This run uses the IHP SG13G2 PDK with a modified .lib file. The gates' delay, capacitance and power values were changed, so the results differ from those of the original IHP SG13G2. The other PDK files (.lef, .gds, wire RC) are unchanged.

### src/rtl/cbus_ch_rd_if.sv
// CBUS channel-buffer read bus between the channel-end reader (master) and the MB buffer (slave).
interface cbus_ch_rd_if;
    logic [6:0]  ch_buf_adr_h;
    logic        cbus_req_h;
    logic        cbus_ack_h;
    logic [0:35] cbus_d_re_h;
    logic [1:0]  cbus_par_re_h;

    modport master (
        output ch_buf_adr_h,
        output cbus_req_h,
        input  cbus_ack_h,
        input  cbus_d_re_h,
        input  cbus_par_re_h
    );

    modport slave (
        input  ch_buf_adr_h,
        input  cbus_req_h,
        output cbus_ack_h,
        output cbus_d_re_h,
        output cbus_par_re_h
    );
endinterface

### src/rtl/cbus_ch_rd.sv
// Channel-end CBUS reader: fetches a block of 36-bit words from the MB channel buffer into a FIFO.
// Optional half-word parity checking is enabled by defining CBUS_PAR_CHK_EN.
module cbus_ch_rd #(
    parameter int unsigned FIFO_DEPTH  = 4,
    parameter int unsigned ACK_TIMEOUT = 31
) (
    input  logic              clk_ch_h,
    input  logic              mr_reset_h,
    input  logic              start_h,
    input  logic [6:0]        start_adr_h,
    input  logic [7:0]        word_cnt_h,
    input  logic              ch_reverse_h,
    input  logic              abort_h,
    output logic              busy_h,
    output logic              done_h,
    cbus_ch_rd_if.master      cbus,
    output logic [0:35]       dev_data_h,
    output logic              dev_valid_h,
    input  logic              dev_rdy_h,
    output logic              par_err_h,
    output logic              nxm_err_h
);

    localparam int unsigned PTR_W = (FIFO_DEPTH > 1) ? $clog2(FIFO_DEPTH) : 1;
    localparam int unsigned CNT_W = PTR_W + 1;
    localparam int unsigned TMO_W = $clog2(ACK_TIMEOUT + 1);

    typedef enum logic [1:0] {IDLE = 2'd0, REQ = 2'd1, DRAIN = 2'd2, ERR = 2'd3} state_e;

    state_e             state_q, state_d;
    logic [6:0]         adr_q, adr_d;
    logic [8:0]         wcnt_q, wcnt_d;
    logic               rev_q, rev_d;
    logic [TMO_W-1:0]   tmo_q, tmo_d;
    logic               busy_q, busy_d;
    logic               done_q, done_d;
    logic               req_q, req_d;
    logic               valid_q, valid_d;
    logic               par_err_q, par_err_d;
    logic               nxm_err_q, nxm_err_d;
    logic [PTR_W-1:0]   wr_ptr_q, wr_ptr_d;
    logic [PTR_W-1:0]   rd_ptr_q, rd_ptr_d;
    logic [CNT_W-1:0]   fcnt_q, fcnt_d;
    logic [0:35]        mem_q [FIFO_DEPTH];
    logic [0:35]        mem_d [FIFO_DEPTH];

    logic push, pop, flush, par_bad, drain_empty;

    // Each half plus its parity bit must carry an odd number of ones.
`ifdef CBUS_PAR_CHK_EN
    assign par_bad = ~(^{cbus.cbus_d_re_h[0:17],  cbus.cbus_par_re_h[1]}) |
                     ~(^{cbus.cbus_d_re_h[18:35], cbus.cbus_par_re_h[0]});
`else
    logic unused_par;
    assign unused_par = ^cbus.cbus_par_re_h;
    assign par_bad    = 1'b0;
`endif

    assign pop         = valid_q & dev_rdy_h;
    assign drain_empty = ((fcnt_q - CNT_W'(pop)) == '0);

    // Transfer sequencing and error tracking.
    always_comb begin
        state_d   = state_q;
        adr_d     = adr_q;
        wcnt_d    = wcnt_q;
        rev_d     = rev_q;
        tmo_d     = tmo_q;
        par_err_d = par_err_q;
        nxm_err_d = nxm_err_q;
        done_d    = 1'b0;
        push      = 1'b0;
        flush     = 1'b0;
        case (state_q)
            IDLE: begin
                if (start_h) begin
                    state_d   = REQ;
                    adr_d     = start_adr_h;
                    wcnt_d    = (word_cnt_h == 8'd0) ? 9'd256 : {1'b0, word_cnt_h};
                    rev_d     = ch_reverse_h;
                    tmo_d     = '0;
                    par_err_d = 1'b0;
                    nxm_err_d = 1'b0;
                end
            end
            REQ: begin
                if (req_q && cbus.cbus_ack_h) begin
                    push   = 1'b1;
                    adr_d  = rev_q ? (adr_q - 7'd1) : (adr_q + 7'd1);
                    wcnt_d = wcnt_q - 9'd1;
                    tmo_d  = '0;
                    if (par_bad) par_err_d = 1'b1;
                    if (wcnt_q == 9'd1) state_d = DRAIN;
                end else if (req_q) begin
                    if (tmo_q == TMO_W'(ACK_TIMEOUT - 1)) begin
                        nxm_err_d = 1'b1;
                        state_d   = ERR;
                        flush     = 1'b1;
                    end else begin
                        tmo_d = tmo_q + TMO_W'(1);
                    end
                end
            end
            DRAIN: begin
                if (drain_empty) begin
                    done_d  = 1'b1;
                    state_d = IDLE;
                end
            end
            ERR: begin
                flush   = 1'b1;
                done_d  = 1'b1;
                state_d = IDLE;
            end
            default: state_d = IDLE;
        endcase
        // Abort cancels silently; errors already latched are kept.
        if (abort_h && (state_q != IDLE)) begin
            state_d   = IDLE;
            flush     = 1'b1;
            push      = 1'b0;
            done_d    = 1'b0;
            par_err_d = par_err_q;
            nxm_err_d = nxm_err_q;
        end
    end

    // FIFO pointers/storage and the registered views derived from next state.
    always_comb begin
        wr_ptr_d = wr_ptr_q;
        rd_ptr_d = rd_ptr_q;
        fcnt_d   = fcnt_q;
        mem_d    = mem_q;
        if (flush) begin
            wr_ptr_d = '0;
            rd_ptr_d = '0;
            fcnt_d   = '0;
        end else begin
            if (push) begin
                mem_d[wr_ptr_q] = cbus.cbus_d_re_h;
                wr_ptr_d        = wr_ptr_q + PTR_W'(1);
            end
            if (pop) rd_ptr_d = rd_ptr_q + PTR_W'(1);
            fcnt_d = fcnt_q + CNT_W'(push) - CNT_W'(pop);
        end
        req_d   = (state_d == REQ) && (fcnt_d < CNT_W'(FIFO_DEPTH));
        busy_d  = (state_d != IDLE);
        valid_d = (fcnt_d != '0);
    end

    always_ff @(posedge clk_ch_h) begin
        if (mr_reset_h) begin
            state_q   <= IDLE;
            adr_q     <= '0;
            wcnt_q    <= '0;
            rev_q     <= 1'b0;
            tmo_q     <= '0;
            busy_q    <= 1'b0;
            done_q    <= 1'b0;
            req_q     <= 1'b0;
            valid_q   <= 1'b0;
            par_err_q <= 1'b0;
            nxm_err_q <= 1'b0;
            wr_ptr_q  <= '0;
            rd_ptr_q  <= '0;
            fcnt_q    <= '0;
            mem_q     <= '{default: '0};
        end else begin
            state_q   <= state_d;
            adr_q     <= adr_d;
            wcnt_q    <= wcnt_d;
            rev_q     <= rev_d;
            tmo_q     <= tmo_d;
            busy_q    <= busy_d;
            done_q    <= done_d;
            req_q     <= req_d;
            valid_q   <= valid_d;
            par_err_q <= par_err_d;
            nxm_err_q <= nxm_err_d;
            wr_ptr_q  <= wr_ptr_d;
            rd_ptr_q  <= rd_ptr_d;
            fcnt_q    <= fcnt_d;
            mem_q     <= mem_d;
        end
    end

    assign busy_h            = busy_q;
    assign done_h            = done_q;
    assign cbus.ch_buf_adr_h = adr_q;
    assign cbus.cbus_req_h   = req_q;
    assign dev_data_h        = mem_q[rd_ptr_q];
    assign dev_valid_h       = valid_q;
    assign par_err_h         = par_err_q;
    assign nxm_err_h         = nxm_err_q;

endmodule

### src/flat_wrapper.sv
// flat-port wrapper written by rule: the top's interface ports become plain ports
module cbus_ch_rd_flat 
#(
    parameter int unsigned FIFO_DEPTH  = 4,
    parameter int unsigned ACK_TIMEOUT = 31
)
  (clk_ch_h, mr_reset_h, start_h, start_adr_h, word_cnt_h, ch_reverse_h, abort_h, busy_h, done_h, dev_data_h, dev_valid_h, dev_rdy_h, par_err_h, nxm_err_h, cbus_ch_buf_adr_h, cbus_cbus_req_h, cbus_cbus_ack_h, cbus_cbus_d_re_h, cbus_cbus_par_re_h);
  cbus_ch_rd_if cbus_i ();
  input  logic clk_ch_h;
  input  logic mr_reset_h;
  input  logic start_h;
  input  logic [6:0] start_adr_h;
  input  logic [7:0] word_cnt_h;
  input  logic ch_reverse_h;
  input  logic abort_h;
  output logic busy_h;
  output logic done_h;
  output logic [0:35] dev_data_h;
  output logic dev_valid_h;
  input  logic dev_rdy_h;
  output logic par_err_h;
  output logic nxm_err_h;
  output wire logic [$bits(cbus_i.ch_buf_adr_h)-1:0] cbus_ch_buf_adr_h;
  output wire logic [$bits(cbus_i.cbus_req_h)-1:0] cbus_cbus_req_h;
  input wire logic [$bits(cbus_i.cbus_ack_h)-1:0] cbus_cbus_ack_h;
  input wire logic [$bits(cbus_i.cbus_d_re_h)-1:0] cbus_cbus_d_re_h;
  input wire logic [$bits(cbus_i.cbus_par_re_h)-1:0] cbus_cbus_par_re_h;
  assign cbus_ch_buf_adr_h = cbus_i.ch_buf_adr_h;
  assign cbus_cbus_req_h = cbus_i.cbus_req_h;
  assign cbus_i.cbus_ack_h = cbus_cbus_ack_h;
  assign cbus_i.cbus_d_re_h = cbus_cbus_d_re_h;
  assign cbus_i.cbus_par_re_h = cbus_cbus_par_re_h;
  cbus_ch_rd #(.FIFO_DEPTH(FIFO_DEPTH), .ACK_TIMEOUT(ACK_TIMEOUT)) u_core (.clk_ch_h(clk_ch_h), .mr_reset_h(mr_reset_h), .start_h(start_h), .start_adr_h(start_adr_h), .word_cnt_h(word_cnt_h), .ch_reverse_h(ch_reverse_h), .abort_h(abort_h), .busy_h(busy_h), .done_h(done_h), .cbus(cbus_i), .dev_data_h(dev_data_h), .dev_valid_h(dev_valid_h), .dev_rdy_h(dev_rdy_h), .par_err_h(par_err_h), .nxm_err_h(nxm_err_h));
endmodule
### config.mk
export PLATFORM = ihp-sg13g2
export DESIGN_NAME = cbus_ch_rd_flat
export DESIGN_NICKNAME = d
export VERILOG_FILES = /design/src/rtl/cbus_ch_rd_if.sv /design/src/rtl/cbus_ch_rd.sv /design/src/flat_wrapper.sv
export SDC_FILE = /design/constraint.sdc
export NUM_CORES = 1
export LEC_CHECK = 0
export BUFFER_PORTS_ARGS = -buffer_cell sg13g2_buf_2
export CAP_MARGIN = 20
export CORE_MARGIN = 20
export CORE_UTILIZATION = 50
export CTS_CLUSTER_SIZE = 8
export DETAILED_ROUTE_END_ITERATION = 16
export GPL_TIMING_DRIVEN = 1
export LIB_FILES = /design/modified/sg13g2_stdcell_typ_1p20V_25C.lib
export PLACE_DENSITY_LB_ADDON = 0.1
export SLEW_MARGIN = 15
export SYNTH_ARGS = -nofsm -noshare
export SYNTH_HDL_FRONTEND = slang
export SYNTH_SLANG_ARGS = --single-unit
### constraint.sdc
create_clock -name clk_ch_h -period 1.2 [get_ports clk_ch_h]
set_input_delay 0.24 -clock clk_ch_h [delete_from_list [all_inputs] [get_ports clk_ch_h]]
set_output_delay 0.24 -clock clk_ch_h [all_outputs]
set_load 0.1 [all_outputs]
### ihp-sg13g2_excerpts/config.mk
# Some lines of ihp-sg13g2/config.mk
# The design's config.mk overrides what is set with ?=.
export DONT_USE_CELLS += \
sg13g2_lgcp_1 \
sg13g2_sighold \
sg13g2_slgcp_1 \
sg13g2_dfrbp_2
export MIN_ROUTING_LAYER    ?= Metal2
export MAX_ROUTING_LAYER    ?= Metal5
### ihp-sg13g2_excerpts/tech.lef
# Some lines of ihp-sg13g2/lef/sg13g2_tech.lef
LAYER Metal1
  TYPE ROUTING ;
  DIRECTION HORIZONTAL ;
  PITCH 0.42 ;
  WIDTH 0.16 ;
END Metal1
LAYER Metal2
  TYPE ROUTING ;
  DIRECTION VERTICAL ;
  PITCH 0.48 ;
  WIDTH 0.20 ;
END Metal2
LAYER Metal3
  TYPE ROUTING ;
  DIRECTION HORIZONTAL ;
  PITCH 0.42 ;
  WIDTH 0.20 ;
END Metal3
LAYER Metal4
  TYPE ROUTING ;
  DIRECTION VERTICAL ;
  PITCH 0.48 ;
  WIDTH 0.20 ;
END Metal4
LAYER Metal5
  TYPE ROUTING ;
  DIRECTION HORIZONTAL ;
  PITCH 0.42 ;
  WIDTH 0.20 ;
END Metal5
# Some lines of ihp-sg13g2/lef/sg13g2_stdcell.lef
SITE CoreSite
  CLASS CORE ;
  SIZE 0.48 BY 3.78 ;
END CoreSite
### ihp-sg13g2_excerpts/setRC.tcl
# Some lines of ihp-sg13g2/setRC.tcl
# kohm/um and pF/um, for estimates until the routed wires are extracted.
set_layer_rc -layer Metal2 -resistance 2.53519E-03 -capacitance 1.69121E-04
set_layer_rc -layer Metal3 -resistance 1.54329E-03 -capacitance 1.82832E-04
set_layer_rc -layer Metal4 -resistance 6.31424E-04 -capacitance 1.66454E-04
set_layer_rc -layer Metal5 -resistance 6.84051E-04 -capacitance 8.57431E-05
set_wire_rc -signal -resistance 2.07259E-03 -capacitance 1.73072E-04
set_wire_rc -clock -resistance 2.48603E-03 -capacitance 1.44812E-04
### ihp-sg13g2_excerpts/modified/cells.lib
/* modified .lib (not the original values) */
/* An excerpt, not the whole library; the values are the modified ones that the flow read. It holds,
   for a selection of cell families, the type with the most instances after synthesis (run 1). It
   also covers part of the worst setup path after layout (run 1). Delay tables are given for some
   arcs of that path, cut to the rows and columns near its slews and loads. Where several tables fit
   an arc's edges, the slowest sets its delay; tables that set no delay on this path are left out.
   The other tables are samples, cut to their first index points. Other cells, attributes and tables
   are omitted. */
/* /design/modified/sg13g2_stdcell_typ_1p20V_25C.lib (modified) */
library (sg13g2_stdcell_typ_1p20V_25C) {
  delay_model : table_lookup;
  capacitive_load_unit (1,pf);
  leakage_power_unit : "1pW";
  time_unit : "1ns";
  voltage_unit : "1V";
  nom_voltage : 1.2;
  power_lut_template (POWER_7x7ds1) {
    variable_1 : input_transition_time;
    variable_2 : total_output_net_capacitance;
  }
  lu_table_template (TIMING_DELAY_7x7ds1) {
    variable_1 : input_net_transition;
    variable_2 : total_output_net_capacitance;
  }
  power_lut_template (passive_POWER_7x1ds1) {
    variable_1 : input_transition_time;
  }
  cell (sg13g2_a21oi_1) {
    area : 9.072;
    cell_leakage_power : 303.364;
    pin (Y) {
      direction : "output";
      function : "!((A1*A2)+B1)";
      timing () {
        related_pin : "A1";
        timing_sense : negative_unate;
        timing_type : combinational;
        cell_rise (TIMING_DELAY_7x7ds1) {
          index_1 ("0.0186, 0.0966");
          index_2 ("0.001, 0.0234");
          values ( \
            "0.0455029, 0.173342", \
            "0.0704684, 0.204827" \
          );
        }
      }
      internal_power () {
        related_pin : "B1";
        rise_power (POWER_7x7ds1) {
          index_1 ("0.0186, 0.0966");
          index_2 ("0.001, 0.0234, 0.039");
          values ( \
            "0.00127877, 0.00153391, 0.00151038", \
            "0.00124488, 0.00139201, 0.00141939" \
          );
        }
      }
    }
    pin (A1) {
      direction : "input";
      capacitance : 0.00301392;
    }
    pin (A2) {
      direction : "input";
      capacitance : 0.00304949;
    }
    pin (B1) {
      direction : "input";
      capacitance : 0.00287829;
    }
  }
  cell (sg13g2_and3_1) {
    area : 12.7008;
    cell_leakage_power : 234.659;
    pin (X) {
      direction : "output";
      function : "(A*B*C)";
      timing () {
        related_pin : "A";
        timing_sense : positive_unate;
        timing_type : combinational;
        cell_rise (TIMING_DELAY_7x7ds1) {
          index_1 ("0.0186, 0.0966, 0.174");
          index_2 ("0.001, 0.0234, 0.039");
          values ( \
            "0.0791124, 0.145647, 0.184334", \
            "0.107096, 0.17408, 0.213021", \
            "0.127467, 0.195802, 0.234762" \
          );
        }
      }
    }
    pin (A) {
      direction : "input";
      capacitance : 0.00263715;
    }
    pin (B) {
      direction : "input";
      capacitance : 0.00261499;
    }
    pin (C) {
      direction : "input";
      capacitance : 0.00262338;
    }
  }
  cell (sg13g2_buf_1) {
    area : 7.2576;
    cell_leakage_power : 158.856;
    pin (X) {
      direction : "output";
      function : "A";
    }
    pin (A) {
      direction : "input";
      capacitance : 0.00210495;
    }
  }
  cell (sg13g2_buf_4) {
    area : 14.5152;
    pin (X) {
      direction : "output";
      function : "A";
      timing () {
        related_pin : "A";
        timing_sense : positive_unate;
        timing_type : combinational;
        cell_rise (TIMING_DELAY_7x7ds1) {
          index_1 ("0.0186, 0.0966");
          index_2 ("0.001, 0.0936, 0.156");
          values ( \
            "0.0538557, 0.111319, 0.144775", \
            "0.0855471, 0.143909, 0.177192" \
          );
        }
      }
    }
    pin (A) {
      direction : "input";
      capacitance : 0.003443;
    }
  }
  cell (sg13g2_buf_8) {
    area : 23.5872;
    pin (X) {
      direction : "output";
      function : "A";
      timing () {
        related_pin : "A";
        timing_sense : positive_unate;
        timing_type : combinational;
        cell_rise (TIMING_DELAY_7x7ds1) {
          index_1 ("0.0186, 0.0966, 0.174");
          index_2 ("0.001, 0.1872");
          values ( \
            "0.0424615, 0.0978204", \
            "0.0711957, 0.127448", \
            "0.0898898, 0.147635" \
          );
        }
      }
    }
    pin (A) {
      direction : "input";
      capacitance : 0.00796618;
    }
  }
  cell (sg13g2_dfrbpq_1) {
    area : 48.9888;
    cell_leakage_power : 827.036;
    pin (Q) {
      direction : "output";
      function : "IQ";
    }
    pin (CLK) {
      direction : "input";
      capacitance : 0.00318513;
      internal_power () {
        rise_power (passive_POWER_7x1ds1) {
          index_1 ("0.0186, 0.0966");
          values ( \
            "0.00994212, 0.00959445" \
          );
        }
      }
    }
    pin (D) {
      direction : "input";
      capacitance : 0.00163256;
    }
    pin (RESET_B) {
      direction : "input";
      capacitance : 0.00584966;
    }
    ff (IQ,IQN) {
      clear : "RESET_B'";
      clocked_on : "CLK";
      next_state : "D";
    }
  }
  cell (sg13g2_dfrbpq_2) {
    area : 50.8032;
    pin (Q) {
      direction : "output";
      function : "IQ";
      timing () {
        related_pin : "CLK";
        timing_sense : non_unate;
        timing_type : rising_edge;
        cell_rise (TIMING_DELAY_7x7ds1) {
          index_1 ("0.0186, 0.0966");
          index_2 ("0.001, 0.0468");
          values ( \
            "0.135658, 0.193788", \
            "0.166073, 0.224196" \
          );
        }
      }
    }
    pin (CLK) {
      direction : "input";
      capacitance : 0.00319592;
    }
    pin (D) {
      direction : "input";
      capacitance : 0.00163677;
    }
    pin (RESET_B) {
      direction : "input";
      capacitance : 0.00590033;
    }
    ff (IQ,IQN) {
      clear : "RESET_B'";
      clocked_on : "CLK";
      next_state : "D";
    }
  }
  cell (sg13g2_inv_1) {
    area : 5.4432;
    cell_leakage_power : 173.889;
    pin (Y) {
      direction : "output";
      function : "!(A)";
      timing () {
        related_pin : "A";
        timing_sense : negative_unate;
        timing_type : combinational;
        cell_rise (TIMING_DELAY_7x7ds1) {
          index_1 ("0.0186, 0.0966, 0.174");
          index_2 ("0.001, 0.0234, 0.039");
          values ( \
            "0.0213873, 0.0882928, 0.133262", \
            "0.0414267, 0.132474, 0.179236", \
            "0.0514377, 0.167471, 0.219686" \
          );
        }
      }
    }
    pin (A) {
      direction : "input";
      capacitance : 0.00252336;
    }
  }
  cell (sg13g2_mux4_1) {
    area : 38.1024;
    cell_leakage_power : 981.097;
    pin (X) {
      direction : "output";
      function : "(A0*(!S0*!S1))+(A1*(S0*!S1))+(A2*(!S0*S1))+(A3*(S0*S1))";
      timing () {
        related_pin : "S0";
        timing_sense : negative_unate;
        timing_type : combinational;
        when : "(A2 * !A3 * S1)";
        cell_fall (TIMING_DELAY_7x7ds1) {
          index_1 ("0.0186, 0.0966, 0.174");
          index_2 ("0.001, 0.0234, 0.039");
          values ( \
            "0.1773, 0.250959, 0.287565", \
            "0.213329, 0.28686, 0.323564", \
            "0.236313, 0.309764, 0.346069" \
          );
        }
      }
    }
    pin (A0) {
      direction : "input";
      capacitance : 0.00294934;
    }
    pin (A1) {
      direction : "input";
      capacitance : 0.00292532;
    }
    pin (A2) {
      direction : "input";
      capacitance : 0.00294791;
    }
    pin (A3) {
      direction : "input";
      capacitance : 0.00301338;
    }
    pin (S0) {
      direction : "input";
      capacitance : 0.00874371;
    }
    pin (S1) {
      direction : "input";
      capacitance : 0.00531913;
    }
  }
  cell (sg13g2_nand2_1) {
    area : 7.2576;
    cell_leakage_power : 203.926;
    pin (Y) {
      direction : "output";
      function : "!(A*B)";
      timing () {
        related_pin : "A";
        timing_sense : negative_unate;
        timing_type : combinational;
        cell_rise (TIMING_DELAY_7x7ds1) {
          index_1 ("0.0186, 0.0966, 0.174");
          index_2 ("0.001, 0.0234, 0.039");
          values ( \
            "0.0161298, 0.0616708, 0.0923682", \
            "0.031031, 0.0919542, 0.123747", \
            "0.0384673, 0.115949, 0.151538" \
          );
        }
      }
      internal_power () {
        related_pin : "B";
        rise_power (POWER_7x7ds1) {
          index_1 ("0.0186, 0.0966");
          index_2 ("0.001, 0.0234");
          values ( \
            "0.00157288, 0.00169185", \
            "0.00144987, 0.00158208" \
          );
        }
      }
    }
    pin (A) {
      direction : "input";
      capacitance : 0.00239532;
    }
    pin (B) {
      direction : "input";
      capacitance : 0.00247184;
    }
  }
  cell (sg13g2_nor2_1) {
    area : 7.2576;
    cell_leakage_power : 147.604;
    pin (Y) {
      direction : "output";
      function : "!(A+B)";
      timing () {
        related_pin : "A";
        timing_sense : negative_unate;
        timing_type : combinational;
        cell_rise (TIMING_DELAY_7x7ds1) {
          index_1 ("0.0186, 0.0966, 0.174");
          index_2 ("0.001, 0.0234, 0.039");
          values ( \
            "0.0444648, 0.183292, 0.278458", \
            "0.0695472, 0.216282, 0.311768", \
            "0.0831761, 0.245068, 0.341772" \
          );
        }
      }
    }
    pin (A) {
      direction : "input";
      capacitance : 0.00352719;
    }
    pin (B) {
      direction : "input";
      capacitance : 0.00338611;
    }
  }
  cell (sg13g2_o21ai_1) {
    area : 9.072;
    cell_leakage_power : 283.674;
    pin (Y) {
      direction : "output";
      function : "!((A1+A2)*B1)";
      timing () {
        related_pin : "A1";
        timing_sense : negative_unate;
        timing_type : combinational;
        cell_rise (TIMING_DELAY_7x7ds1) {
          index_1 ("0.0186, 0.0966");
          index_2 ("0.001, 0.0234");
          values ( \
            "0.0528048, 0.176665", \
            "0.0753252, 0.202265" \
          );
        }
      }
    }
    pin (A1) {
      direction : "input";
      capacitance : 0.00394471;
    }
    pin (A2) {
      direction : "input";
      capacitance : 0.0039085;
    }
    pin (B1) {
      direction : "input";
      capacitance : 0.00375527;
    }
  }
  cell (sg13g2_or2_1) {
    area : 9.072;
    cell_leakage_power : 267.705;
    pin (X) {
      direction : "output";
      function : "(A+B)";
      timing () {
        related_pin : "A";
        timing_sense : positive_unate;
        timing_type : combinational;
        cell_rise (TIMING_DELAY_7x7ds1) {
          index_1 ("0.0186, 0.0966");
          index_2 ("0.001, 0.0234, 0.039");
          values ( \
            "0.0394567, 0.0856387, 0.116042", \
            "0.0654713, 0.11202, 0.14246" \
          );
        }
      }
    }
    pin (A) {
      direction : "input";
      capacitance : 0.00209844;
    }
    pin (B) {
      direction : "input";
      capacitance : 0.00195255;
    }
  }
  cell (sg13g2_tiehi) {
    area : 7.2576;
    cell_leakage_power : 173.618;
    pin (L_HI) {
      direction : "output";
      function : "1";
    }
  }
  cell (sg13g2_xnor2_1) {
    area : 14.5152;
    cell_leakage_power : 529.766;
    pin (Y) {
      direction : "output";
      function : "!(A^B)";
      timing () {
        related_pin : "A";
        timing_sense : non_unate;
        timing_type : combinational;
        cell_rise (TIMING_DELAY_7x7ds1) {
          index_1 ("0.0186, 0.0966");
          index_2 ("0.001, 0.0234, 0.039");
          values ( \
            "0.0674512, 0.231155, 0.34267", \
            "0.101603, 0.271043, 0.38301" \
          );
        }
      }
    }
    pin (A) {
      direction : "input";
      capacitance : 0.00483474;
    }
    pin (B) {
      direction : "input";
      capacitance : 0.00437595;
    }
  }
}
Results with the modified .lib:
== Word level (Yosys, flattened, before mapping) ==
Cells that the tools add are included.
W data, S select, Z words.

* Muxes and demuxes: 43
* $lt $le $gt $ge: 4
* $add $sub $neg: 9
* Reductions and logical operators: 18
* Bitwise operators: 5
* Equality and inequality tests: 13

{| class="wikitable"
|+ Operators with widths
! cell !! number
|-
| $bwmux W144 || 1
|-
| $mux W36 || 3
|-
| $bmux W36 S2 || 1
|-
| $demux W36 S2 || 1
|-
| $mux W9 || 3
|-
| $mux W7 || 3
|-
| $mux W5 || 4
|-
| $pmux W9 S2 || 1
|-
| $mux W2 || 7
|-
| $pmux W7 S2 || 1
|-
| $mux W1 || 12
|-
| $pmux W5 S2 || 1
|-
| $eq A9 B1 Y1 const B || 1
|-
| $sub A9 B1 Y9 const B || 1
|-
| $logic_not A8 Y1 || 1
|-
| $pmux W2 S4 || 1
|-
| $add A7 B1 Y7 const B || 1
|-
| $sub A7 B1 Y7 const B || 1
|-
| $ge A3 B3 Y1 const B || 2
|-
| $ne A2 B1 Y1 const B || 3
|-
| $not A2 Y3 || 2
|-
| $pmux W1 S2 || 3
|-
| $reduce_and A6 Y1 || 1
|-
| $reduce_bool A2 Y1 || 3
|-
| other kinds (23) || 34
|}

* Bits of input ports: 60
* Register bits: 180

== Depth between registers and ports, before layout ==
Gate-level depths: netlist (run 1).

* Depth after elaboration: 9
* Gate-level depth with buffers: 9
* Mapped depth without buffers: 5

== Worst setup path after synthesis (run 1) ==
OpenSTA, ideal clock, no wires.

* Path kind: reg-to-output
* Start point: register u_core.rd_ptr_q[0]
* End point: output dev_data_h[1] (netlist bit)
* Stages on the path, launching flop included: 4
* Path slack: 6 ps
* Arrival time: 954 ps
* Buffers on the path: 2
* Path through: dfrbpq_1 -> buf_2 -> buf_1 -> mux4_1

* Cells in the longest elaborated chain, start to end: 4

{| class="wikitable"
|+ Ends and longest elaborated chain
! item !! line !! RTL
|-
| start, declared || cbus_ch_rd.sv:42 || <nowiki>logic [PTR_W-1:0] rd_ptr_q, rd_ptr_d;</nowiki>
|-
| start signal, assigned || cbus_ch_rd.sv:181 || <nowiki>rd_ptr_q <= rd_ptr_d;</nowiki>
|-
| $not A2 Y3 (not written as such) || cbus_ch_rd.sv:191 || <nowiki>assign dev_data_h = mem_q[rd_ptr_q];</nowiki>
|-
| $bmux W36 S2 || cbus_ch_rd.sv:191 ||
|-
| $mux W36 (not written as such) (2 in a row) || cbus_ch_rd.sv:191 ||
|-
| end, declared || flat_wrapper.sv:18 || <nowiki>output logic [0:35] dev_data_h;</nowiki>
|}

No other way between the ends. The select of a mux whose other input is x is not followed.

== Worst setup path after layout (run 1) ==
* Start point: register u_core.rd_ptr_q[1]
* End point: output dev_data_h[34] (netlist bit)

Same word-level chain as after synthesis.

== The excerpt's cells in the synthesized netlist (run 1) ==
{| class="wikitable"
|+ Cells by type
! cell type !! number !! area (sq um)
|-
| nand2_1 || 310 || 2,249.9
|-
| dfrbpq_1 || 180 || 8,818.0
|-
| a21oi_1 || 162 || 1,469.7
|-
| buf_1 || 37 || 268.5
|-
| mux4_1 || 36 || 1,371.7
|-
| o21ai_1 || 33 || 299.4
|-
| nor2_1 || 32 || 232.2
|-
| buf_4 || 23 || 333.8
|-
| buf_8 || 16 || 377.4
|-
| inv_1 || 13 || 70.8
|-
| xnor2_1 || 5 || 72.6
|-
| or2_1 || 4 || 36.3
|-
| and3_1 || 3 || 38.1
|-
| tiehi || 1 || 7.3
|-
| types not in the excerpt (25) || 116 || 1,351.3
|-
| all cells || 971 || 16,996.8
|}

== Worst setup path after layout (run 1), arc by arc ==
Loads are pin plus wire capacitance. Wire resistance can move a delay away from a plain table lookup.

* Path kind: reg-to-output
* Launch clock arrival: 0.2612 ns

{| class="wikitable"
|+ Arc by arc
! cell type !! timing arc !! edges !! wire delay to the input (ns) !! input transition (ns) !! load capacitance (pF) !! cell delay (ns)
|-
| dfrbpq_2 || CLK->Q || rise->rise || 0.0000 || 0.0206 || 0.0207 || 0.1613
|-
| buf_8 || A->X || rise->rise || 0.0002 || 0.0439 || 0.0628 || 0.0696
|-
| buf_4 || A->X || rise->rise || 0.0008 || 0.0333 || 0.0569 || 0.0940
|-
| mux4_1 || S0->X || rise->fall || 0.0009 || 0.0542 || 0.0124 || 0.2312
|-
| buf_8 || A->X || fall->fall || 0.0002 || 0.0607 || 0.1051 || 0.0889
|}

* Arrival time: 0.9116 ns
* Required time: 0.9600 ns
* Path slack: 0.0484 ns

Results with the modified .lib:
==> impl_results.md, run 1 <==
- Outcome: finished with violations
- Failing checks: max-fanout violations
- Synth Area per Inst: 17.50 µm²
- GP Congestion: 0.5386
- Hold Fails Final Rpt: 0
- Critical path cell sequence: buf_8, buf_4, mux4_1, buf_8
- Critical Path RT: 960 ps
- CP dominant cell by count: buf_8
- Placement Setup Slack: 19.14 ps
- CTS Buf Count: 49
- # port buffers: 105
- CP peak stage delay: 230 ps
- Placed cell count: 1286
- CP max stage cell: mux4_1
- First-pass GRT wire length: 53.21 mm
- Post-route DRC: 0
- Skew final: 4.791 ps
- Final min period: 1152 ps
- Crit Path Category: reg2out
- Gr ovfl total: 0
- MaxCap Viol Count: 0
- Sequential share of the synthesized area: 51.88%
- WP data arrival: 910 ps
- Routed WL per cell: 24.82 µm
- Sequential cell area: 0.008822 mm²
- Ant. Diodes: 0
- Mapped Cells: 971
- Worst-path fanout max: 6
- CTS tree: done
- Clk sink count: 180
- Type of origin of the critical path: register
- Most frequent cells in the layout: nand2_1 (310), tiehi (180), dfrbpq_1 (178), a21oi_1 (162), buf_2 (97)
- Rows: 48
- Measured slew at the worst slew-check pin: 277.1 ps
- Metal2 WL: 18.18 mm
- Root Driver: buf_8
- Initial Util: 50.96%
- Vias: 7617
- TAP cells: 0
- TritonRoute pass-1 iters: 4
- Die area: 0.05034 mm²
- RSZ-0062 raised after global routing: yes
- #FFs+latches synth: 180
- Pwr Density: 604.9 mW/mm²
- Antenna-violating nets left: 0
- DR WL Metal4: 404 µm
- Commonest non-fill, non-tap cell in the layout: nand2_1
- CTS clk-pin slew, worst paths: 20 ps
- Drt total wl: 33.46 mm
- GRT Util Overall: 8.913%
- Die Ht: 224.4 µm
- DR WL Metal3: 14.86 mm
- Fill cells: 1703
- DRT iter0 DRCs: 271
- Vias in the first global route: 7975
- Multi-input combinational cell area: 0.006951 mm²
- Max-fanout violation count: 1
- Fin. max-slew vios: 0
- Primary FF master, synth: dfrbpq_1
- FMAX: 868.4 MHz
- Final setup viols: 0
- Initial antenna violation count: 0
- Synth unique cells: 39
- Slew headroom: 88.95%
- Part of the cycle the worst path needs: 95.97%
- DP HPWL: 25.29 mm
- Largest net degree at the start of global routing: 17
- Mapped cell area: 0.01700 mm²
- Ports: 109
- Area growth syn-to-layout: 25.92%
- Vias per cell: 5.651
- H-tree Lvls: 5
- Min-delay worst type: in2reg
- Fin util: 64.16%
- Die W: 224.4 µm
- Worst setup EP type: primary output
- Yosys warnings: 1
- Peak supply drop: 7.722 mV
- Finished Layout Cells: 1348
- Fraction of layout cells with a size suffix above 1: 16.91%
- Hold WS: 121.4 ps
- Setup ws final: 48.39 ps
- Final net count: 1398
- Leak pwr: 2.281 µW
- Worst skew pair latency: 270 ps
- Core area: 0.03336 mm²
- Clk buf depth: 3
-- layer usage --
| layer | track usage [%] | share of wire [%] |
|---|---|---|
| Metal5 | 0 | 0.048 |
| Metal4 | 0 | 1.2 |
| Metal3 | 14.10 | 44 |
| Metal2 | 22.43 | 54 |
-- power breakdown --
| group | switching [µW] | internal (µW) |
|---|---|---|
| clock | 2010 | 2540 |
| sequential | 62.2 | 7440 |
| combinational | 660 | 233 |
-- worst max-delay path: cells and delay by family, from the launching register on --
family / cells / cell delay, ps
DFF: 1 / 160
muxes: 1 / 230
buffers and inverters: 3 / 250
-- stage by stage --
stage,area (µm²),power (µW),TNS (ps)
after floorplan,18300,8181,0
after global placement,19560,8418,0
after detailed placement,19560,8426,0
after CTS,21370,12990,0
after global routing,21400,13370,-59.24
final,21400,12950,0
-- path summary, 6_finish.rpt --
| path | slack, ps | from | end | cells past startpoint |
|---|---|---|---|---|
| max | 50 | u_core.rd_ptr_q[1] | dev_data_h[34] | 4 |
| min | 120 | mr_reset_h | u_core.rev_q | 2 |
| max reg2reg | 120 | u_core.state_q[0] | u_core.mem_q[120] | 8 |
| min reg2reg | 230 | u_core.tmo_q[4] | u_core.tmo_q[4] | 1 |
-- synth_stat cells, types with 2 or more instances --
cell | count | area share (%)
nand2b_1 | 5 | 0.27
and3_1 | 3 | 0.22
nor4_2 | 2 | 0.26
mux4_1 | 36 | 8.1
nand2_1 | 310 | 13
xnor2_1 | 5 | 0.43
dfrbpq_1 | 180 | 52
nand3b_1 | 4 | 0.30
xor2_1 | 2 | 0.17
mux2_1 | 3 | 0.32
nor3_1 | 9 | 0.48
or2_1 | 4 | 0.21
nor3_2 | 6 | 0.58
buf_8 | 16 | 2.2
or4_1 | 2 | 0.17
buf_2 | 13 | 0.69
and2_1 | 3 | 0.16
a22oi_1 | 12 | 0.77
o21ai_1 | 33 | 1.8
buf_4 | 23 | 2.0
inv_1 | 13 | 0.42
nor4_1 | 9 | 0.58
nor2_1 | 32 | 1.4
nand3_1 | 17 | 0.91
a21o_1 | 9 | 0.67
a21oi_1 | 162 | 8.6
a221oi_1 | 4 | 0.34
nand4_1 | 7 | 0.45
buf_1 | 37 | 1.6
-- kinds of logic after synthesis --
| logic type | synth area share [%] |
|---|---|
| and+or+nand+nor | 19.55 |
| AOI/OAI and AO/OA | 12.36 |
| DFF | 51.88 |
| buffers and inverters | 7.142 |
| muxes | 8.390 |
| xor gates and xnor gates | 0.5978 |
| other | 0.08540 |
-- flip-flops by register name, indices dropped and copies added (netlist names) --
| register | cells |
|---|---|
| u_core.fcnt_q | 3 |
| u_core.rd_ptr_q | 2 |
| u_core.mem_q | 144 |
| u_core.wr_ptr_q | 2 |
| u_core.cbus.ch_buf_adr_h | 7 |
| u_core.rev_q | 1 |
| u_core.done_h | 1 |
| u_core.state_q | 2 |
| u_core.busy_h | 1 |
| u_core.dev_valid_h | 1 |
| u_core.tmo_q | 5 |
| u_core.nxm_err_h | 1 |
| u_core.wcnt_q | 9 |
| u_core.cbus.cbus_req_h | 1 |
-- area by class of cell --
cell class / instances / share of cell area [%]
Tie cell: 181 / 6.138
Sequential cell: 180 / 41.22
Multi-Input combinational cell: 686 / 32.48
Timing Repair Buffer: 227 / 12.00
Clock buffer: 61 / 7.842
Inverter: 13 / 0.3306
-- what timing repair did --
action                                  4_1_cts  5_1_grt
gates resized for setup                      21        6
hold buffers                                  0        0
endpoints found under the setup margin       27       68
setup buffers                                 0        1
(Power assumes the default switching activity.)
==> run 2, diff against run 1 <==
- ABC_AREA: not set -> 1
Results with the modified .lib:
==> impl_results.md, run 2 <==
- Initial antenna violation count: 0 (unchanged)
- WP data arrival: 960 ps (+50 ps)
- Max reg flops: 144 (unchanged)
- Worst skew pair latency: 270 ps (about the same)
- Top-count cell post-synth: o21ai_1
- H-tree Lvls: 5 (unchanged)
- Peak supply drop: 25.12 mV (+230%)
- Setup ws final: 3.994 ps (-44.40 ps)
- Hold path depth: 4 (+2)
- Biggest register: u_core.mem_q
- Yosys top cell area share: 48.40% (-3.5 points)
- Gr ovfl total: 0 (unchanged)
- Failing checks: max-fanout violations
- Ant. Diodes: 0 (unchanged)
- Power, Total: 15010 µW (+16%)
- # port buffers: 105 (unchanged)
- Vias in the first global route: 8828 (+11%)
- Crit Path Category: reg2out
- Pwr Density: 630.5 mW/mm² (+4.2%)
- Worst-path fanout max: 7 (+1)
- Fill cells: 1859 (+9.2%)
- Finished Layout Cells: 1788 (+33%)
- Drt total wl: 33.84 mm (+1.1%)
- DRT iter0 DRCs: 356 (+31%)
- Post-route DRC: 0 (unchanged)
- CTS tree: done
- TAP cells: 0 (unchanged)
- RSZ-0062 raised after global routing: yes
- Antenna-violating nets left: 0 (unchanged)
- Placed cell count: 1709 (+33%)
- Final setup viols: 0 (unchanged)
- Sequential share of the synthesized area: 48.40% (-3.5 points)
- Routed WL per cell: 18.93 µm (-24%)
- Clk sink count: 180 (unchanged)
- Largest net degree at the start of global routing: 17 (unchanged)
- Root Driver: buf_8
- Switching power: 4146 µW (+52%)
- Leak pwr: 2.183 µW (-4.3%)
- Placement Setup Slack: -6.023 ps (-25.16 ps)
- Vias per cell: 5.013 (-11%)
- TritonRoute pass-1 iters: 5 (+1)
- CTS Buf Count: 49 (unchanged)
- FMAX: 836.1 MHz (-3.7%)
- Die Ht: 230.9 µm (+2.9%)
- Clock share of power: 30.4% (-4.8 points)
- Outcome: finished with violations
- First-pass GRT wire length: 53.99 mm (+1.5%)
- Rows: 49 (+2.1%)
- MaxCap Viol Count: 0 (unchanged)
- Synth unique cells: 27 (-31%)
- Die W: 230.9 µm (+2.9%)
- Min-delay worst type: in2reg
- Switching part of the total: 27.62% (+6.5 points)
- Fin. max-slew vios: 0 (unchanged)
- Final min period: 1196 ps (+44.40 ps)
- Type of origin of the critical path: register
- Yosys warnings: 1 (unchanged)
- Vias: 8964 (+18%)
- Initial Util: 51.62% (+0.66 points)
- GRT Util Overall: 8.294% (-0.62 points)
- Commonest non-fill, non-tap cell in the layout: o21ai_1
- GP Congestion: 0.5181 (-3.8%)
- Part of the cycle the worst path needs: 99.67% (+3.7 points)
- Setup TNS: 0 ps (unchanged)
- Measured slew at the worst slew-check pin: 250.0 ps (-27.11 ps)
- Mapped Cells: 1365 (+41%)
- Fraction of layout cells with a size suffix above 1: 14.82% (-2.1 points)
- Combinational power share: 19.1% (+12 points)
- Fin util: 67.45% (+3.3 points)
- Core area: 0.03530 mm² (+5.8%)
- Worst setup EP type: primary output
- Synth Area per Inst: 13.35 µm² (-24%)
- Cell taking the most area after synthesis: dfrbpq_1
- Primary FF master, synth: dfrbpq_1
- Dominant cells by area after synthesis: dfrbpq_1 (48%), o21ai_1 (15%), nand2_1 (12%), inv_1 (8.7%), a21o_1 (3.3%)
- Max-fanout violation count: 1 (unchanged)
- CTS clk-pin slew, worst paths: 20 ps (about the same)
- Final net count: 1838 (+31%)
- Clk buf depth: 3 (unchanged)
- Most frequent cells in the layout: o21ai_1 (307), nand2_1 (304), inv_1 (289), tiehi (180), dfrbpq_1 (178)
- #FFs+latches synth: 180 (unchanged)
- Skew final: 3.388 ps (-1.402 ps)
- Critical Path RT: 960 ps (about the same)
- Mapped cell area: 0.01822 mm² (+7.2%)
- Reg2reg path depth: 12 (+4)
- Slew headroom: 90.03% (+1.1 points)
- DP HPWL: 25.75 mm (+1.8%)
- Area growth syn-to-layout: 30.67%
- P_int: 10860 µW (+6.4%)
- Hold Fails Final Rpt: 0 (unchanged)
- Ports: 109 (unchanged)
- Most frequent cells after synthesis: o21ai_1 (307), nand2_1 (304), inv_1 (291), dfrbpq_1 (180), nand3_1 (54)
- Die area: 0.05331 mm² (+5.9%)
- Seq pwr share: 50.5% (-7.4 points)
- # hold bufs at CTS: 0 (unchanged)
-- run 2: path summary, 6_finish.rpt --
| path | start | to | slack (ps) |
|---|---|---|---|
| worst max-delay path | u_core.rd_ptr_q[0] | dev_data_h[21] | 4 |
| worst min-delay path | abort_h | u_core.done_h | 150 |
| worst max register to register | u_core.cbus.cbus_req_h | u_core.mem_q[115] | 90 |
| worst min register to register | u_core.wr_ptr_q[0] | u_core.wr_ptr_q[0] | 260 |
-- run 2: layer usage --
layer	up-vias	GRT usage, %	wire [µm]
Metal3	134	13.19	14420
Metal5	-	0	0
Metal4	0	0	649
Metal2	3811	20.80	18770
Metal1	5019	-	-
-- run 2: cell type report --
| class | instances | area (µm²) | area share (%) |
|---|---|---|---|
| Clock buffer | 61 | 1678 | 7.050 |
| Sequential cell | 180 | 8822 | 37.06 |
| Multi-Input combinational cell | 801 | 6897 | 28.97 |
| Timing Repair Buffer | 267 | 3436 | 14.43 |
| Inverter | 298 | 1660 | 6.974 |
| Tie cell | 181 | 1314 | 5.518 |
-- run 2: power by group through the flow --
stage          clock network [µW]  logic, µW  registers (µW)
3_3_place_gp                    0       2650            7620
3_5_place_dp                    0       2670            7630
5_1_grt                      4900       3100            7590
4_1_cts                      4640       2790            7580
2_1_floorplan                   0       1760            7780
6_report                     4560       2870            7580
-- run 2: critical path, cell delays in order, from the launching register on --
cell,delay [ps]
dfrbpq_2,180
buf_2,70
buf_8,60
buf_1,50
o21ai_1,60
inv_1,40
o21ai_1,40
o21ai_1,80
buf_8,90
-- run 2: through the flow --
stage	hold slack, ps	area [µm²]
after floorplan	230.4	19610
after global placement	243.2	21430
after detailed placement	254.1	21430
after CTS	136.5	23440
after global routing	141.0	23810
final	150.0	23810
-- run 2: timing repair --
action	CTS	global route
pin swaps	19	16
endpoints found under the setup margin	36	38
setup buffers	5	15
resized for setup	55	35
-- run 2: kinds of logic (layout without fill, tap and decap cells) --
| logic type | count (synthesis) | after routing | synth area share (%) |
|---|---|---|---|
| AO/OA/AOI/OAI | 356 | 356 | 18.66 |
| XOR/XNOR | 8 | 8 | 0.6374 |
| other | 2 | 181 | 0.07967 |
| buffers and inverters | 382 | 626 | 13.66 |
| flip-flops | 180 | 180 | 48.40 |
| AND/OR/NAND/NOR | 437 | 437 | 18.55 |
==> run 3, diff against run 2 <==
- CORE_UTILIZATION: 50 -> 45
Results with the modified .lib:
==> impl_results.md, run 3 (synthesized netlist as in run 2, its figures left out) <==
- Slew headroom: 92.42% (+2.4 points)
- Die Ht: 241.2 µm (+4.5%)
- Worst setup EP type: primary output
- Setup ws final: -13.88 ps (-17.87 ps)
- Gr ovfl total: 0 (unchanged)
- Worst Setup EP: dev_data_h[16]
- RSZ-0062 raised after global routing: yes
- Hold WS: 150.7 ps (+0.7060 ps)
- Vias per cell: 4.945 (-1.4%)
- Placed Area: 0.02163 mm² (+0.96%)
- Skew final: 3.679 ps (+0.2905 ps)
- Drt total wl: 34.58 mm (+2.2%)
- CTS Buf Count: 49 (unchanged)
- Pwr Density: 627.5 mW/mm² (-0.47%)
- Measured slew at the worst slew-check pin: 190.2 ps (-59.87 ps)
- R2R Setup Slk: 120 ps (+30 ps)
- H-tree Lvls: 5 (unchanged)
- Fraction of layout cells with a size suffix above 1: 15.01% (+0.18 points)
- Final instance area: 0.02382 mm² (about the same)
- Fill cells: 2191 (+18%)
- Final min period: 1214 ps (+17.87 ps)
- Type of origin of the critical path: register
- Fin. max-slew vios: 0 (unchanged)
- Leak pwr: 2.960 µW (+36%)
- Reg2reg path depth: 11 (-1)
- CTS tree: done
- Largest net degree at the start of global routing: 17 (unchanged)
- Finished Layout Cells: 1786 (-0.11%)
- Die area: 0.05818 mm² (+9.1%)
- Crit path from: u_core.rd_ptr_q[0]
- WP data arrival: 970 ps (about the same)
- Crit Path Category: reg2out
- Root Driver: buf_8
- Ant. Diodes: 0 (unchanged)
- Max reg flops: 144 (unchanged)
- FF-to-FF Start: u_core.state_q[1]
- Rows: 52 (+6.1%)
- FMAX: 823.8 MHz (-1.5%)
- Area growth syn-to-layout: 30.77% (about the same)
- Part of the cycle the worst path needs: 101.2% (+1.5 points)
- Peak supply drop: 15.72 mV (-37%)
- Min-delay worst type: in2reg
- Power, Total: 14950 µW (-0.39%)
- First-pass GRT wire length: 55.52 mm (+2.8%)
- Vias: 8831 (-1.5%)
- DP HPWL: 26.44 mm (+2.7%)
- Initial antenna violation count: 0 (unchanged)
- Critical Path RT: 960 ps (about the same)
- Most frequent cells in the layout: o21ai_1 (307), nand2_1 (304), inv_1 (289), tiehi (180), dfrbpq_1 (178)
- TAP cells: 0 (unchanged)
- Final net count: 1836 (-0.11%)
- RR Endpoint: u_core.mem_q[101]
- TritonRoute pass-1 iters: 4 (-1)
- Final setup viols: 1 (+1)
- Post-route DRC: 0 (unchanged)
- Max-fanout violation count: 1 (unchanged)
- Antenna-violating nets left: 0 (unchanged)
- # port buffers: 105 (unchanged)
- Worst-path fanout max: 7 (unchanged)
- CTS clk-pin slew, worst paths: 20 ps (about the same)
- Clk sink count: 180 (unchanged)
- GRT Util Overall: 7.978% (-0.32 points)
- DRT iter0 DRCs: 380 (+6.7%)
- Placed cell count: 1712 (+0.18%)
- Routed WL per cell: 19.36 µm (+2.3%)
- Initial Util: 46.20% (-5.4 points)
- Die W: 241.2 µm (+4.5%)
- Vias in the first global route: 8942 (+1.3%)
- Hold Fails Final Rpt: 0 (unchanged)
- # hold bufs at CTS: 0 (unchanged)
- MaxCap Viol Count: 0 (unchanged)
- Failing checks: max-fanout violations, negative setup slack
- Ports: 109 (unchanged)
- Biggest register: u_core.mem_q
- Fin util: 60.41% (-7.0 points)
- Core area: 0.03944 mm² (+12%)
- GP Congestion: 0.4922 (-5.0%)
- Worst skew pair latency: 260 ps (about the same)
- Clk buf depth: 3 (unchanged)
- Commonest non-fill, non-tap cell in the layout: o21ai_1
- Outcome: finished with violations
[run 3: cell types whose count changed in the layout (fill, tap and decap cells not counted)]
cell | before | now
buf_1 | 82 | 77
buf_16 | 23 | 21
buf_2 | 106 | 96
buf_4 | 27 | 40
buf_8 | 90 | 92
[run 3: critical path: stages, from the launching register on]
cell,delay (ps)
dfrbpq_2,190
buf_8,90
buf_1,60
buf_1,60
nor2_1,50
o21ai_1,150
buf_8,120
[run 3: worst min-delay path by stage]
stage	start	endpoint	slack, ps	cells after the start
final	abort_h	u_core.done_h	150	4
after global routing	abort_h	u_core.done_h	140	4
after CTS	abort_h	u_core.done_h	130	4
after detailed placement	u_core.wr_ptr_q[0]	u_core.wr_ptr_q[0]	250	2
after global placement	u_core.tmo_q[4]	u_core.tmo_q[4]	240	3
after floorplan	u_core.wr_ptr_q[0]	u_core.wr_ptr_q[0]	230	2
[run 3: power by group]
part / internal [µW] / switching [µW]
clock network: 2540 / 2010
registers: 7510 / 70.0
logic: 766 / 2050
[run 3: timing repair]
item,in CTS,in global routing
setup endpoints to repair,36,40
setup buffers,2,11
gates resized for setup,50,18
endpoints found under the hold margin,0,0
pin swaps,24,12
[run 3: metrics by stage]
| stage | setup TNS, ps | setup WS, ps |
|---|---|---|
| after floorplan | -285.5 | -9.620 |
| after global placement | 0 | 30.03 |
| after detailed placement | -194.7 | -50.19 |
| after CTS | -301.4 | -21.32 |
| after global routing | -1747 | -79.34 |
| final | -13.88 | -13.88 |
[run 3: layer usage]
layer | up-vias | track usage, % | wire length (µm)
Metal4 | 2 | 0.04492 | 664
Metal2 | 3692 | 20.18 | 19140
Metal3 | 122 | 12.52 | 14750
Metal5 | - | 0 | 20
Metal1 | 5015 | - | -
[run 3: final cells by class]
cell class / instances / area, µm² / share of cell area [%]
Sequential cell: 180 / 8822 / 37.03
Inverter: 298 / 1660 / 6.968
Multi-Input combinational cell: 801 / 6897 / 28.95
Clock buffer: 61 / 1678 / 7.044
Timing Repair Buffer: 265 / 3455 / 14.50
Tie cell: 181 / 1314 / 5.514
